===== src/rtl/mem_port_arbiter_pkg.sv =====
// -----------------------------------------------------------------------------
// mem_arb_pkg
// Shared types and helpers for the fetch/data memory port arbiter.
//   state_e  : transaction sequencer states
//   OWN_IF / OWN_DM : owner encoding (fetch = 0, data = 1)
//   to_word  : assemble two bytes (byte0 from a, byte1 from a+1) into a word
//   lane     : pick the word byte that belongs at address a or a+1
// -----------------------------------------------------------------------------
package mem_arb_pkg;

    typedef enum logic [1:0] {
        IDLE = 2'd0,
        ACC0 = 2'd1,
        ACC1 = 2'd2,
        CAP  = 2'd3
    } state_e;

    localparam logic OWN_IF = 1'b0;
    localparam logic OWN_DM = 1'b1;

    // byte0 was read from address a, byte1 from address a+1.
    function automatic logic [15:0] to_word(input logic [7:0] byte0,
                                            input logic [7:0] byte1,
                                            input logic       big_endian);
        return big_endian ? {byte0, byte1} : {byte1, byte0};
    endfunction

    // second = 0 selects the byte stored at a, second = 1 the byte at a+1.
    function automatic logic [7:0] lane(input logic [15:0] word,
                                        input logic        second,
                                        input logic        big_endian);
        return (second ^ big_endian) ? word[15:8] : word[7:0];
    endfunction

endpackage


===== src/rtl/mem_port_arbiter_if.sv =====
// -----------------------------------------------------------------------------
// mem_port_arbiter_if
// Requester-side bundle of the arbiter: the fetch port (if_*) and the
// load/store port (dm_*).
//   master : the control unit / datapath side (drives requests)
//   slave  : the arbiter side (returns read data and done pulses)
// -----------------------------------------------------------------------------
interface mem_port_arbiter_if;

    logic        if_req;
    logic [15:0] if_addr;
    logic [15:0] if_rdata;
    logic        if_done;

    logic        dm_req;
    logic        dm_we;
    logic [15:0] dm_addr;
    logic [15:0] dm_wdata;
    logic [15:0] dm_rdata;
    logic        dm_done;

    modport master (
        output if_req, if_addr, dm_req, dm_we, dm_addr, dm_wdata,
        input  if_rdata, if_done, dm_rdata, dm_done
    );

    modport slave (
        input  if_req, if_addr, dm_req, dm_we, dm_addr, dm_wdata,
        output if_rdata, if_done, dm_rdata, dm_done
    );

endinterface


===== src/rtl/mem_port_arbiter_pick.sv =====
// -----------------------------------------------------------------------------
// mem_arb_pick
// Combinational grant selection between the fetch and data requesters.
//   if_req_i / dm_req_i   : raw requests
//   if_mask_i / dm_mask_i : port is in its done cycle; its request is ignored
//   rr_last_i             : last granted port (only with MEM_ARB_RR_EN)
//   gnt_valid_o           : some unmasked request is present
//   gnt_owner_o           : winning port (OWN_IF / OWN_DM)
// Build option MEM_ARB_RR_EN: round-robin on a tie instead of data priority.
// -----------------------------------------------------------------------------
module mem_arb_pick
    import mem_arb_pkg::*;
(
    input  logic if_req_i,
    input  logic dm_req_i,
    input  logic if_mask_i,
    input  logic dm_mask_i,
`ifdef MEM_ARB_RR_EN
    input  logic rr_last_i,
`endif
    output logic gnt_valid_o,
    output logic gnt_owner_o
);

    logic if_ok;
    logic dm_ok;

    // NOTE: every output of a combinational block gets a value on every path,
    // otherwise synthesis infers a latch to hold the old value.
    always_comb begin
        if_ok       = if_req_i && !if_mask_i;
        dm_ok       = dm_req_i && !dm_mask_i;
        gnt_valid_o = if_ok || dm_ok;
`ifdef MEM_ARB_RR_EN
        // Owner codes are 0/1, so inverting the last owner names the other port.
        if (if_ok && dm_ok) gnt_owner_o = ~rr_last_i;
        else                gnt_owner_o = dm_ok ? OWN_DM : OWN_IF;
`else
        gnt_owner_o = dm_ok ? OWN_DM : OWN_IF;
`endif
    end

endmodule


===== src/rtl/mem_port_arbiter.sv =====
// -----------------------------------------------------------------------------
// mem_port_arbiter
// Shares one 8-bit synchronous byte RAM (1-cycle read latency) between the
// instruction-fetch and load/store requesters. Each 16-bit word is moved as
// two byte accesses (a, then a+1 with wrap) with per-port byte order, and the
// owner gets a one-cycle done pulse with the assembled word.
//   clk, rst_n       : clock, asynchronous active-low reset
//   req_if (slave)   : fetch and data request/response bundle
//   mem_en_o/mem_we_o/mem_addr_o/mem_wdata_o/mem_rdata_i : byte RAM port
//   busy_o           : transaction in flight (state != IDLE)
//   owner_o          : current or last granted port (0 fetch, 1 data)
// Build option MEM_ARB_RR_EN: round-robin arbitration on simultaneous requests.
// -----------------------------------------------------------------------------
module mem_port_arbiter
    import mem_arb_pkg::*;
#(
    parameter int ADDR_W        = 16,
    parameter bit IF_BIG_ENDIAN = 1'b1,
    parameter bit DM_BIG_ENDIAN = 1'b0
) (
    input  logic              clk,
    input  logic              rst_n,
    mem_port_arbiter_if.slave req_if,
    output logic              mem_en_o,
    output logic              mem_we_o,
    output logic [ADDR_W-1:0] mem_addr_o,
    output logic [7:0]        mem_wdata_o,
    input  logic [7:0]        mem_rdata_i,
    output logic              busy_o,
    output logic              owner_o
);

    state_e            state_q;
    logic              owner_q;
    logic [ADDR_W-1:0] addr_q;
    logic              we_q;
    logic [15:0]       wdata_q;
    logic [7:0]        byte0_q;
    logic              mem_en_q;
    logic              mem_we_q;
    logic [ADDR_W-1:0] mem_addr_q;
    logic [7:0]        mem_wdata_q;
    logic              busy_q;
    logic              if_done_q;
    logic              dm_done_q;
    logic [15:0]       if_rdata_q;
    logic [15:0]       dm_rdata_q;

    logic              gnt_valid;
    logic              gnt_owner;
    logic [ADDR_W-1:0] grant_addr_d;
    logic              grant_we_d;
    logic [15:0]       grant_wdata_d;
    logic [ADDR_W-1:0] addr_inc_d;
    logic              port_big_d;
    logic [15:0]       word_d;

`ifdef MEM_ARB_RR_EN
    logic rr_q;

    always_ff @(posedge clk or negedge rst_n) begin
        if (!rst_n)                             rr_q <= OWN_IF;
        else if (state_q == IDLE && gnt_valid)  rr_q <= gnt_owner;
    end
`endif

    // The port in its done cycle is masked so a request that has not dropped
    // yet cannot start a duplicate access.
    mem_arb_pick u_pick (
        .if_req_i    (req_if.if_req),
        .dm_req_i    (req_if.dm_req),
        .if_mask_i   (if_done_q),
        .dm_mask_i   (dm_done_q),
`ifdef MEM_ARB_RR_EN
        .rr_last_i   (rr_q),
`endif
        .gnt_valid_o (gnt_valid),
        .gnt_owner_o (gnt_owner)
    );

    always_comb begin
        grant_addr_d  = (gnt_owner == OWN_DM) ? req_if.dm_addr[ADDR_W-1:0]
                                              : req_if.if_addr[ADDR_W-1:0];
        // The fetch port never writes, whatever the data port is doing.
        grant_we_d    = (gnt_owner == OWN_DM) && req_if.dm_we;
        grant_wdata_d = (gnt_owner == OWN_DM) ? req_if.dm_wdata : 16'h0000;
        addr_inc_d    = addr_q + ADDR_W'(1);
        port_big_d    = (owner_q == OWN_DM) ? DM_BIG_ENDIAN : IF_BIG_ENDIAN;
        // In CAP, mem_rdata_i carries the byte read from a+1.
        word_d        = to_word(byte0_q, mem_rdata_i, port_big_d);
    end

    // NOTE: sequential state uses non-blocking assignments so every register
    // samples the pre-edge values, independent of statement order.
    always_ff @(posedge clk or negedge rst_n) begin
        if (!rst_n) begin
            state_q     <= IDLE;
            owner_q     <= OWN_IF;
            addr_q      <= '0;
            we_q        <= 1'b0;
            wdata_q     <= 16'h0000;
            byte0_q     <= 8'h00;
            mem_en_q    <= 1'b0;
            mem_we_q    <= 1'b0;
            mem_addr_q  <= '0;
            mem_wdata_q <= 8'h00;
            busy_q      <= 1'b0;
            if_done_q   <= 1'b0;
            dm_done_q   <= 1'b0;
            if_rdata_q  <= 16'h0000;
            dm_rdata_q  <= 16'h0000;
        end else begin
            if_done_q <= 1'b0;
            dm_done_q <= 1'b0;
            case (state_q)
                IDLE: begin
                    if (gnt_valid) begin
                        state_q     <= ACC0;
                        owner_q     <= gnt_owner;
                        addr_q      <= grant_addr_d;
                        we_q        <= grant_we_d;
                        wdata_q     <= grant_wdata_d;
                        mem_en_q    <= 1'b1;
                        mem_we_q    <= grant_we_d;
                        mem_addr_q  <= grant_addr_d;
                        mem_wdata_q <= lane(grant_wdata_d, 1'b0, DM_BIG_ENDIAN);
                        busy_q      <= 1'b1;
                    end
                end
                ACC0: begin
                    state_q     <= ACC1;
                    mem_addr_q  <= addr_inc_d;
                    mem_wdata_q <= lane(wdata_q, 1'b1, DM_BIG_ENDIAN);
                end
                ACC1: begin
                    state_q  <= CAP;
                    mem_en_q <= 1'b0;
                    mem_we_q <= 1'b0;
                    byte0_q  <= mem_rdata_i;
                end
                CAP: begin
                    state_q <= IDLE;
                    busy_q  <= 1'b0;
                    if (owner_q == OWN_IF) begin
                        if_rdata_q <= word_d;
                        if_done_q  <= 1'b1;
                    end else begin
                        if (!we_q) dm_rdata_q <= word_d;
                        dm_done_q <= 1'b1;
                    end
                end
                default: state_q <= IDLE;
            endcase
        end
    end

    assign mem_en_o        = mem_en_q;
    assign mem_we_o        = mem_we_q;
    assign mem_addr_o      = mem_addr_q;
    assign mem_wdata_o     = mem_wdata_q;
    assign busy_o          = busy_q;
    assign owner_o         = owner_q;
    assign req_if.if_rdata = if_rdata_q;
    assign req_if.if_done  = if_done_q;
    assign req_if.dm_rdata = dm_rdata_q;
    assign req_if.dm_done  = dm_done_q;

endmodule


===== src/flat_wrapper.sv =====
// flat-port wrapper written by rule: the top's interface ports become plain ports
module mem_port_arbiter_flat import mem_arb_pkg::*;
#(
    parameter int ADDR_W        = 16,
    parameter bit IF_BIG_ENDIAN = 1'b1,
    parameter bit DM_BIG_ENDIAN = 1'b0
)
  (clk, rst_n, mem_en_o, mem_we_o, mem_addr_o, mem_wdata_o, mem_rdata_i, busy_o, owner_o, req_if_if_req, req_if_if_addr, req_if_dm_req, req_if_dm_we, req_if_dm_addr, req_if_dm_wdata, req_if_if_rdata, req_if_if_done, req_if_dm_rdata, req_if_dm_done);
  mem_port_arbiter_if req_if_i ();
  input  logic clk;
  input  logic rst_n;
  output logic mem_en_o;
  output logic mem_we_o;
  output logic [ADDR_W-1:0] mem_addr_o;
  output logic [7:0] mem_wdata_o;
  input  logic [7:0] mem_rdata_i;
  output logic busy_o;
  output logic owner_o;
  input wire logic [$bits(req_if_i.if_req)-1:0] req_if_if_req;
  input wire logic [$bits(req_if_i.if_addr)-1:0] req_if_if_addr;
  input wire logic [$bits(req_if_i.dm_req)-1:0] req_if_dm_req;
  input wire logic [$bits(req_if_i.dm_we)-1:0] req_if_dm_we;
  input wire logic [$bits(req_if_i.dm_addr)-1:0] req_if_dm_addr;
  input wire logic [$bits(req_if_i.dm_wdata)-1:0] req_if_dm_wdata;
  output wire logic [$bits(req_if_i.if_rdata)-1:0] req_if_if_rdata;
  output wire logic [$bits(req_if_i.if_done)-1:0] req_if_if_done;
  output wire logic [$bits(req_if_i.dm_rdata)-1:0] req_if_dm_rdata;
  output wire logic [$bits(req_if_i.dm_done)-1:0] req_if_dm_done;
  assign req_if_i.if_req = req_if_if_req;
  assign req_if_i.if_addr = req_if_if_addr;
  assign req_if_i.dm_req = req_if_dm_req;
  assign req_if_i.dm_we = req_if_dm_we;
  assign req_if_i.dm_addr = req_if_dm_addr;
  assign req_if_i.dm_wdata = req_if_dm_wdata;
  assign req_if_if_rdata = req_if_i.if_rdata;
  assign req_if_if_done = req_if_i.if_done;
  assign req_if_dm_rdata = req_if_i.dm_rdata;
  assign req_if_dm_done = req_if_i.dm_done;
  mem_port_arbiter #(.ADDR_W(ADDR_W), .IF_BIG_ENDIAN(IF_BIG_ENDIAN), .DM_BIG_ENDIAN(DM_BIG_ENDIAN)) u_core (.clk(clk), .rst_n(rst_n), .req_if(req_if_i), .mem_en_o(mem_en_o), .mem_we_o(mem_we_o), .mem_addr_o(mem_addr_o), .mem_wdata_o(mem_wdata_o), .mem_rdata_i(mem_rdata_i), .busy_o(busy_o), .owner_o(owner_o));
endmodule

===== config.mk =====
export PLATFORM = ihp-sg13g2
export DESIGN_NAME = mem_port_arbiter_flat
export DESIGN_NICKNAME = d
export VERILOG_FILES = /design/src/rtl/mem_port_arbiter_pkg.sv /design/src/rtl/mem_port_arbiter_if.sv /design/src/rtl/mem_port_arbiter_pick.sv /design/src/rtl/mem_port_arbiter.sv /design/src/flat_wrapper.sv
export SDC_FILE = /design/constraint.sdc
export NUM_CORES = 1
export LEC_CHECK = 0
export BUFFER_PORTS_ARGS = -buffer_cell sg13g2_buf_2
export CORE_MARGIN = 25
export CORE_UTILIZATION = 50
export DETAILED_ROUTE_END_ITERATION = 12
export GPL_ROUTABILITY_DRIVEN = 0
export PLACE_DENSITY = 0.79
export SYNTH_ARGS = -nofsm -noshare
export SYNTH_HDL_FRONTEND = slang
export SYNTH_SLANG_ARGS = --single-unit

===== constraint.sdc =====
create_clock -name clk -period 2.8 [get_ports clk]
set_clock_uncertainty 0.1 [all_clocks]
set_input_delay 0.42 -clock clk [delete_from_list [all_inputs] [get_ports clk]]
set_output_delay 0.42 -clock clk [all_outputs]
set_load 0.02 [all_outputs]

==> key figures, run 1 <==
Clocking
  • CTS Root Cell: sg13g2_buf_4
  • Clock buffer count from CTS: 17
  • Bufs on Longest Clock Path: 2
  • Number of sinks driven by the clock tree: 97
  • Hold buffer count at cts: 0
  • TritonCTS clock tree: done
  • Number of gates given a new drive strength after cts: 0
  • Clk slew on worst S/H paths: 40 ps
  • H-tree levels: 4
  • Clock latency reported for the late side of the worst-skew pair: 340 ps
  • Setup Buffers After CTS: 0

Synth
  • Syn nets: 419
  • Count of synthesis-stage warnings from yosys: 1
  • Part of the Yosys area used for sequential elements: 61.4%
  • Post-Synthesis Cell Area: 0.00774 mm2
  • Unique masters post-synth: 27
  • Gate Count Post-Synth: 358
  • Top post-synthesis cells by area: sg13g2_dfrbpq_1 61%, sg13g2_mux2_1 15%, sg13g2_o21ai_1 4.5%
  • Top-area cell type share of the netlist area: 61.4%
  • Mapped Avg Cell Area: 21.6 um2
  • Library cell with the largest summed area after synthesis: sg13g2_dfrbpq_1
  • Number of synthesized register bits: 97

Power
  • Power after layout: 5.58 mW
  • Switching portion of total power: 27.6%
  • Register share of total power: 55.3%
  • Power dissipated by switching net loads: 1.54 mW
  • Logic pwr share: 30.6%
  • Leakage power total: 409 nW
  • Power per cell area: 593 mW/mm2
  • Peak supply drop: 11.1 mV
  • Relative contribution of the clock network to total power: 14.1%
  • P_int: 4.04 mW

Finish
  • Area growth syn-to-layout: 21.7%
  • Proportion of layout cells with a drive suffix above 1: 26.6%
  • Diode count: 0
  • Final core occ: 62.8%
  • Final cell count without fillers: 530
  • Most common library cell in the layout ignoring fill and taps: sg13g2_buf_2
  • Most used cells in the layout excluding fill and tap cells: 122 x sg13g2_buf_2, 97 x sg13g2_dfrbpq_1, 66 x sg13g2_mux2_1, 38 x sg13g2_o21ai_1, 37 x sg13g2_buf_1
  • Final Net Count: 578

Floorplan
  • Die span in x: 174 um
  • Floorplan Core Area: 0.0150 mm2
  • Number of well taps: 0
  • Top-Level Pins: 123
  • Total Die Area: 0.0304 mm2
  • Die Y-Extent: 174 um
  • Starting utilization of the core area: 51.6%
  • Placement row count: 32

Worst setup path
  • Data required time at the worst endpoint: 2920 ps
  • Delay of the slowest critical-path stage: 320 ps
  • Worst path cell trace: buf_1 > inv_1 > nor2_1 > buf_1 > nor2_1 > a22oi_1 > o21ai_1
  • CP max FO: 8
  • Library cell contributing the largest single delay on the critical path: sg13g2_nor2_1
  • Critical path class: register to register
  • Cell type group with the largest total delay on the critical path: buffers and inverters
  • Worst endpoint data arrival time: 1790 ps
  • Number of buffers and inverters on the critical path: 3
  • Worst Setup Start Kind: register
  • Crit end category: register

Timing
  • Slew of the pin with the lowest slew margin: 389 ps
  • Final number of max-transition violations: 0
  • Final cycle utilization of the critical path: 59.5%
  • Highest attainable clock frequency: 601 MHz
  • Final setup fails: 0
  • Relative max-transition margin: 84.5%
  • Hold slack final: 158 ps
  • Pins over their fanout limit: 1
  • Count of final hold-check violations: 0
  • RSZ-0062 raised after global routing: false
  • Post-layout min period: 1660 ps
  • Sum of negative setup slack: 0 ps

Route
  • Number of iterations in the first detailed-routing pass: 4
  • DRT antenna net count: 0
  • Violation count after the first detailed-route iteration: 152
  • DRC violations left: 0
  • Routed WL per cell: 30.7 um
  • Final wirelength: 16,300 um
  • Vias per cell: 6.05
  • Via count: 3,207

Global routing
  • Remaining global-route overflow: 0
  • Vias in the first global route: 3,353
  • Global Route Usage Sum: 7.20%
  • Pin count of the biggest net entering global routing: 17
  • Initial antenna violation count: 0
  • Global-route wire length before repair: 24,400 um

Min path
  • Class of the tightest hold or removal check: input pin to register

Status
  • Run status: complete, but fails checks
  • Violated checks: max-fanout violations

Place
  • Placed wire-length estimate: 13,300 um
  • Dpl cells: 498
  • Number of buffers added on ports: 122

Flow run
  • Maximum Capacitance Violations: 0
## path summary, 6_finish.rpt
| path | slack [ps] | depth (start not counted) | start | end |
|---|---|---|---|---|
| max in group asynchronous | 1540 | 4 | rst_n | u_core.mem_addr_o[2]$_DFFE_PN0P_ |
| min reg2reg | 180 | 2 | u_core.mem_addr_o[4]$_DFFE_PN0P_ | u_core.mem_addr_o[4]$_DFFE_PN0P_ |
| min | 160 | 3 | req_if_dm_we | u_core.mem_we_o$_DFFE_PN0P_ |
| max reg2reg | 1140 | 7 | u_core.state_q[0]$_DFFE_PN0P_ | u_core.mem_wdata_o[4]$_DFFE_PN0P_ |
| min in group asynchronous | 240 | 1 | rst_n | u_core.req_if.dm_rdata[11]$_DFFE_PN0P_ |
| max | 1140 | 7 | u_core.state_q[0]$_DFFE_PN0P_ | u_core.mem_wdata_o[4]$_DFFE_PN0P_ |
## sequential cells by signal, indices dropped and copies added, names as in the netlist, 2 cells and up
signal / count
u_core.mem_addr_o: 16
u_core.addr_q: 16
u_core.mem_wdata_o: 8
u_core.wdata_q: 8
u_core.byte0_q: 8
u_core.req_if.if_rdata: 16
u_core.req_if.dm_rdata: 16
u_core.state_q: 2
## worst min-delay path, cell delays in order
cell            delay, ps
sg13g2_buf_2           60
sg13g2_nand2_1         30
sg13g2_o21ai_1         40
## cell usage after synthesis
cell type         n
sg13g2_a21o_1     5
sg13g2_a21oi_1   10
sg13g2_a221oi_1   2
sg13g2_a22oi_1   20
sg13g2_and2_1     3
sg13g2_and3_1     2
sg13g2_buf_1      6
sg13g2_buf_2     11
sg13g2_buf_4      2
sg13g2_dfrbpq_1  97
sg13g2_inv_1     17
sg13g2_mux2_1    66
sg13g2_nand2_1   28
sg13g2_nand2b_1   2
sg13g2_nand3_1    3
sg13g2_nand4_1    4
sg13g2_nor2_1    18
sg13g2_nor2_2     1
sg13g2_nor2b_1    4
sg13g2_nor3_1     2
sg13g2_nor4_1     1
sg13g2_nor4_2     1
sg13g2_o21ai_1   38
sg13g2_or2_1      2
sg13g2_or3_1      2
sg13g2_xnor2_1    5
sg13g2_xor2_1     6
## cell families (layout without fill, tap and decap cells)
| logic type | count (synthesis) | count (layout) | synth area share [%] |
|---|---|---|---|
| DFF | 97 | 97 | 61.4 |
| AOI/OAI and AO/OA | 75 | 75 | 9.63 |
| and+or+nand+nor | 73 | 73 | 7.97 |
| muxes | 66 | 66 | 15.5 |
| buffers and inverters | 36 | 208 | 3.42 |
| xor gates and xnor gates | 11 | 11 | 2.06 |
## final cells by class
type                       count  area (um2)
fill                         740        5570
sequential                    97        4750
multi-input combinational    225        2720
timing repair buffer         159        1380
clock buffer                  17         392
inverter                      17        92.5
clock inverter                15        81.6
## stage by stage
step / area [um2] / setup slack, ps
6_report: 9410 / 1140
5_1_grt: 9410 / 985
4_1_cts: 9410 / 1130
3_5_place_dp: 8940 / 1060
3_3_place_gp: 8940 / 1120
2_1_floorplan: 7740 / 1420
## metal layers
layer | global-route usage (%) | vias to the layer above | routed length [um]
Metal1 | - | 1661 | -
Metal2 | 18.3 | 1493 | 8820
Metal3 | 11.3 | 53 | 7140
Metal4 | 0 | 0 | 290
Metal5 | 0 | - | 0
## power by group through the flow
stage / combinational, mW / clock (mW) / sequential [mW]
after detailed placement: 1.73 / 0 / 3.10
after global routing: 1.87 / 0.856 / 3.15
after floorplan: 0.904 / 0 / 3.26
final: 1.71 / 0.788 / 3.08
after CTS: 1.73 / 0.802 / 3.09
after global placement: 1.68 / 0 / 3.09
No activity file was read; power rests on OpenSTA's default activity.
==> run 2: changes to the inputs <==
CORE_UTILIZATION = 48   (was 50)
clock period = 1.4 ns   (was 2.8 ns; I/O delays follow)
==> run 2 against run 1 <==
Against the previous run: the flow still finishes with violations (max-fanout violations); critical path type unchanged; power rose by 100%; sequential share of layout area is 3.2 points lower; non-clock buffer count up 39; critical path depth stayed put; cell count is 7.4% higher; largest power group unchanged; first-iteration DRC count is 61% higher; global-route usage rose by 0.38 points; count of clock-buffer cells in the layout unchanged; die area grew 3.0%; core utilization increased by 0.96 points.
==> key figures, run 2 (synthesis gave the netlist of run 1 again) <==
Worst setup path
  • CP max FO: 8
  • Critical path class: register to register
  • Worst Setup Start Kind: register
  • Data required time at the worst endpoint: 1510 ps
  • Worst endpoint data arrival time: 1440 ps
  • Crit end category: register

Place
  • Dpl cells: 510
  • Worst Setup Slack post-DPL: 49.8 ps
  • Placed wire-length estimate: 13,500 um
  • Number of buffers added on ports: 122
  • Cell area after placement: 0.00914 mm2

Floorplan
  • Floorplan Core Area: 0.0157 mm2
  • Total Die Area: 0.0313 mm2
  • Die span in x: 177 um
  • Die Y-Extent: 177 um
  • Placement row count: 33
  • Starting utilization of the core area: 49.1%
  • Top-Level Pins: 123
  • Number of well taps: 0

Clocking
  • Number of gates given a new drive strength after cts: 0
  • Clk slew on worst S/H paths: 40 ps
  • TritonCTS clock tree: done
  • Number of sinks driven by the clock tree: 97
  • Clock buffer count from CTS: 17
  • H-tree levels: 4
  • CTS Root Cell: sg13g2_buf_4
  • Clock latency reported for the late side of the worst-skew pair: 340 ps
  • Bufs on Longest Clock Path: 2

Route
  • DRT antenna net count: 0
  • Sum of Metal4 wire segment lengths after detailed routing: 935 um
  • Violation count after the first detailed-route iteration: 244
  • Routed length on Metal2: 9270 um
  • Final wirelength: 17,600 um
  • Number of iterations in the first detailed-routing pass: 4
  • Metal3 layer wire length in the routed design: 7390 um
  • DRC violations left: 0
  • Routed WL per cell: 30.9 um
  • Vias per cell: 6.10
  • Via count: 3,472

Power
  • Power per cell area: 1140 mW/mm2
  • Leakage power total: 440 nW
  • Peak supply drop: 12.6 mV
  • Power after layout: 11.4 mW

Finish
  • Final cell count without fillers: 569
  • Most used cells in the layout excluding fill and tap cells: 134 x sg13g2_buf_2, 97 x sg13g2_dfrbpq_1, 66 x sg13g2_mux2_1, 38 x sg13g2_o21ai_1, 32 x sg13g2_inv_1
  • Multi-input gate area: 0.00272 mm2
  • Fill cells: 729
  • Sequential standard cell area: 0.00475 mm2
  • Area growth syn-to-layout: 29.9%
  • Most common library cell in the layout ignoring fill and taps: sg13g2_buf_2
  • Final Instance Area: 0.0100 mm2
  • Proportion of layout cells with a drive suffix above 1: 28.5%
  • Final Net Count: 617
  • Diode count: 0

Timing
  • Pins over their fanout limit: 1
  • Highest attainable clock frequency: 754 MHz
  • Post-layout min period: 1330 ps
  • Final number of max-transition violations: 0
  • Relative max-transition margin: 86.1%
  • Final setup fails: 0
  • Final cycle utilization of the critical path: 94.7%
  • Slew of the pin with the lowest slew margin: 349 ps
  • Count of final hold-check violations: 0
  • Smallest setup slack after layout: 73.5 ps

Global routing
  • Global Route Usage Sum: 7.58%
  • Vias in the first global route: 3,640
  • Global-route wire length before repair: 26,500 um
  • Pin count of the biggest net entering global routing: 17
  • Initial antenna violation count: 0
  • Remaining global-route overflow: 0

Min path
  • Class of the tightest hold or removal check: input pin to register

Status
  • Run status: complete, but fails checks
  • Violated checks: max-fanout violations

Flow run
  • Maximum Capacitance Violations: 0
run 2: worst max-delay path, cell delays in order, from the launching register on:
cell and delay [ps]:
sg13g2_dfrbpq_1 200, sg13g2_nor2b_1 60, sg13g2_nor2_1 160, sg13g2_a21o_1 260
sg13g2_buf_2 170, sg13g2_buf_4 130, sg13g2_nand2_1 60, sg13g2_o21ai_1 40
run 2: report_power, final:
| part | internal [mW] | switching, mW |
|---|---|---|
| logic | 1.74 | 1.91 |
| registers | 5.61 | 0.557 |
| clock network | 0.895 | 0.704 |
| total | 8.24 | 3.18 |
run 2: worst paths after layout:
check	from	to	slack [ps]	cells after the start
max	u_core.req_if.dm_done$_DFF_PN0_	u_core.mem_wdata_o[2]$_DFFE_PN0P_	70	7
min in group asynchronous	rst_n	u_core.mem_wdata_o[4]$_DFFE_PN0P_	150	2
min reg2reg	u_core.mem_addr_o[2]$_DFFE_PN0P_	u_core.mem_addr_o[2]$_DFFE_PN0P_	180	2
max reg2reg	u_core.req_if.dm_done$_DFF_PN0_	u_core.mem_wdata_o[2]$_DFFE_PN0P_	70	7
max in group asynchronous	rst_n	u_core.mem_wdata_o[2]$_DFFE_PN0P_	740	3
min	req_if_if_addr[0]	u_core.addr_q[0]$_DFFE_PN0P_	40	3
run 2: area by class of cell:
class | count | area share, %
clock buffers | 17 | 3.90
clock inverters | 15 | 0.813
inverters | 17 | 0.921
multi-input cells | 225 | 27.1
flip-flops and latches | 97 | 47.3
repair buffers | 198 | 20.0
run 2: through the flow:
step | hold WS, ps | utilization, % | setup TNS (ps)
after CTS | 5.13 | 63.5 | 0
after global routing | 38.1 | 63.8 | -53.5
final | 39.3 | 63.8 | 0
after floorplan | 190 | - | 0
after detailed placement | 174 | 58.0 | 0
after global placement | 172 | 58.0 | 0
run 2: repair_timing:
item                                    in CTS  in global routing
hold endpoints to repair                    41                  1
hold buffers                                24                  1
endpoints found under the setup margin       0                  8
setup buffers                                0                  2
run 2: routing by layer:
layer   global-route usage [%]  share of wire, %
Metal5                       0             0.011
Metal4                   0.344               5.3
Metal3                    11.1                42
Metal2                    20.0                53
==> run 3: changes to the inputs <==
REMOVE_ABC_BUFFERS = 1   (was default)
==> run 3 against run 2 <==
Against the previous run: the run still ends with max-fanout violations unresolved; sequential cell count did not move; via count fell by 2.2%; largest power group unchanged; worst setup slack improved by 27 ps; critical path depth fell by 1; highest routed layer unchanged.
==> key figures, run 3 (synthesis gave the netlist of run 1 again) <==
Finish
  • Sequential standard cell area: 0.00475 mm2
  • Most common library cell in the layout ignoring fill and taps: sg13g2_buf_2
  • Multi-input gate area: 0.00272 mm2
  • Proportion of layout cells with a drive suffix above 1: 27.8%
  • Area growth syn-to-layout: 30.1%
  • Final cell count without fillers: 579
  • Final Net Count: 627
  • Most used cells in the layout excluding fill and tap cells: 138 x sg13g2_buf_2, 97 x sg13g2_dfrbpq_1, 66 x sg13g2_mux2_1, 43 x sg13g2_buf_1, 38 x sg13g2_o21ai_1
  • Fill cells: 717
  • Diode count: 0

Clocking
  • H-tree levels: 4
  • Clk slew on worst S/H paths: 40 ps
  • Clock latency reported for the late side of the worst-skew pair: 330 ps
  • Clock buffer count from CTS: 17
  • Setup Buffers After CTS: 0
  • CTS Root Cell: sg13g2_buf_4
  • TritonCTS clock tree: done
  • Bufs on Longest Clock Path: 2
  • Number of sinks driven by the clock tree: 97

Global routing
  • Pin count of the biggest net entering global routing: 17
  • Global Route Usage Sum: 7.29%
  • Remaining global-route overflow: 0
  • Global-route Metal2 utilization: 17.9%
  • Metal4 global-route usage: 0.129%
  • Initial antenna violation count: 0
  • Global-route wire length before repair: 25,800 um
  • Layer with the highest usage after global routing: Metal2
  • Fraction of Metal3 tracks used by global routing: 11.8%
  • Vias in the first global route: 3,675

Worst setup path
  • CP max FO: 4
  • Setup slack of the most critical reg-to-reg path: 100 ps
  • Critical path class: register to register
  • Cell depth of the worst flop-to-flop path: 6
  • Worst endpoint data arrival time: 1410 ps
  • Crit end category: register
  • Worst Setup Start Kind: register
  • R2R Path Start: u_core.addr_q[5]$_DFFE_PN0P_
  • Data required time at the worst endpoint: 1510 ps
  • Reg2reg end: u_core.mem_addr_o[14]$_DFFE_PN0P_

Timing
  • Final cycle utilization of the critical path: 92.8%
  • Highest attainable clock frequency: 770 MHz
  • Post-layout min period: 1300 ps
  • Slew of the pin with the lowest slew margin: 331 ps
  • Count of final hold-check violations: 0
  • Hold slack final: 23.7 ps
  • Final number of max-transition violations: 0
  • Smallest setup slack after layout: 100 ps
  • Final setup fails: 0
  • Pins over their fanout limit: 1
  • Relative max-transition margin: 86.8%
  • RSZ-0062 raised after global routing: false

Route
  • Vias per cell: 5.86
  • Routed WL per cell: 29.1 um
  • Metal3 layer wire length in the routed design: 7650 um
  • Violation count after the first detailed-route iteration: 132
  • Via count: 3,394
  • Routed length on Metal2: 8900 um
  • Sum of Metal4 wire segment lengths after detailed routing: 318 um
  • DRC violations left: 0
  • Number of iterations in the first detailed-routing pass: 7
  • DRT antenna net count: 0
  • Final wirelength: 16,900 um

Power
  • Power per cell area: 1130 mW/mm2
  • Peak supply drop: 17.5 mV
  • Leakage power total: 439 nW
  • Power after layout: 11.4 mW

Floorplan
  • Top-Level Pins: 123
  • Total Die Area: 0.0313 mm2
  • Starting utilization of the core area: 49.1%
  • Floorplan Core Area: 0.0157 mm2
  • Die Y-Extent: 177 um
  • Die span in x: 177 um
  • Number of well taps: 0
  • Placement row count: 33

Place
  • Worst Setup Slack post-DPL: 30.1 ps
  • Number of buffers added on ports: 122
  • Placed wire-length estimate: 13,400 um
  • Dpl cells: 523

Status
  • Violated checks: max-fanout violations
  • Run status: complete, but fails checks

Min path
  • Class of the tightest hold or removal check: input pin to asynchronous set/reset pin

Flow run
  • Maximum Capacitance Violations: 0
run 3: cell type report:
class	count	area share [%]
clock buffer	17	3.89
inverter	17	0.919
clock inverter	15	0.811
sequential	97	47.2
multi-input combinational	225	27.0
timing repair buffer	208	20.1
run 3: worst max-delay path, cell delays in order, from the launching register on:
cell,delay (ps)
sg13g2_dfrbpq_1,220
sg13g2_nand4_1,250
sg13g2_nor4_1,210
sg13g2_buf_1,150
sg13g2_xor2_1,120
sg13g2_nor2_1,50
sg13g2_o21ai_1,90
run 3: timing repair:
| item | 4_1_cts | 5_1_grt |
|---|---|---|
| resized for setup | 0 | 1 |
| endpoints found under the setup margin | 0 | 2 |
| hold buffers | 24 | 0 |
| hold endpoints to repair | 41 | 0 |
run 3: worst max-delay path by stage:
| stage | from | to | cells after the start |
|---|---|---|---|
| after floorplan | req_if_dm_req | u_core.mem_addr_o[1]$_DFFE_PN0P_ | 5 |
| final | u_core.addr_q[5]$_DFFE_PN0P_ | u_core.mem_addr_o[14]$_DFFE_PN0P_ | 6 |
| after CTS | u_core.state_q[1]$_DFFE_PN0P_ | u_core.req_if.dm_rdata[3]$_DFFE_PN0P_ | 4 |
| after global placement | req_if_dm_req | u_core.mem_addr_o[5]$_DFFE_PN0P_ | 7 |
| after detailed placement | req_if_dm_req | u_core.mem_addr_o[2]$_DFFE_PN0P_ | 7 |
| after global routing | u_core.addr_q[7]$_DFFE_PN0P_ | u_core.mem_addr_o[14]$_DFFE_PN0P_ | 6 |
run 3: per-stage QoR:
stage	setup TNS, ps	utilization [%]	cell area, um2
3_5_place_dp	0	58.4	9200
4_1_cts	0	63.9	10100
2_1_floorplan	-28620	-	7560
3_3_place_gp	0	58.4	9190
5_1_grt	0	63.9	10100
6_report	0	63.9	10100
run 3: routing by layer:
| metal | part of all wire [%] | vias up |
|---|---|---|
| Metal1 | - | 1764 |
| Metal2 | 53 | 1545 |
| Metal3 | 45 | 83 |
| Metal4 | 1.9 | 2 |
| Metal5 | 0.024 | - |
run 3: power by group:
part           switching (mW)  total, mW  internal, mW
registers               0.524       6.13          5.61
clock network           0.704       1.60         0.895
logic                    1.93       3.67          1.74
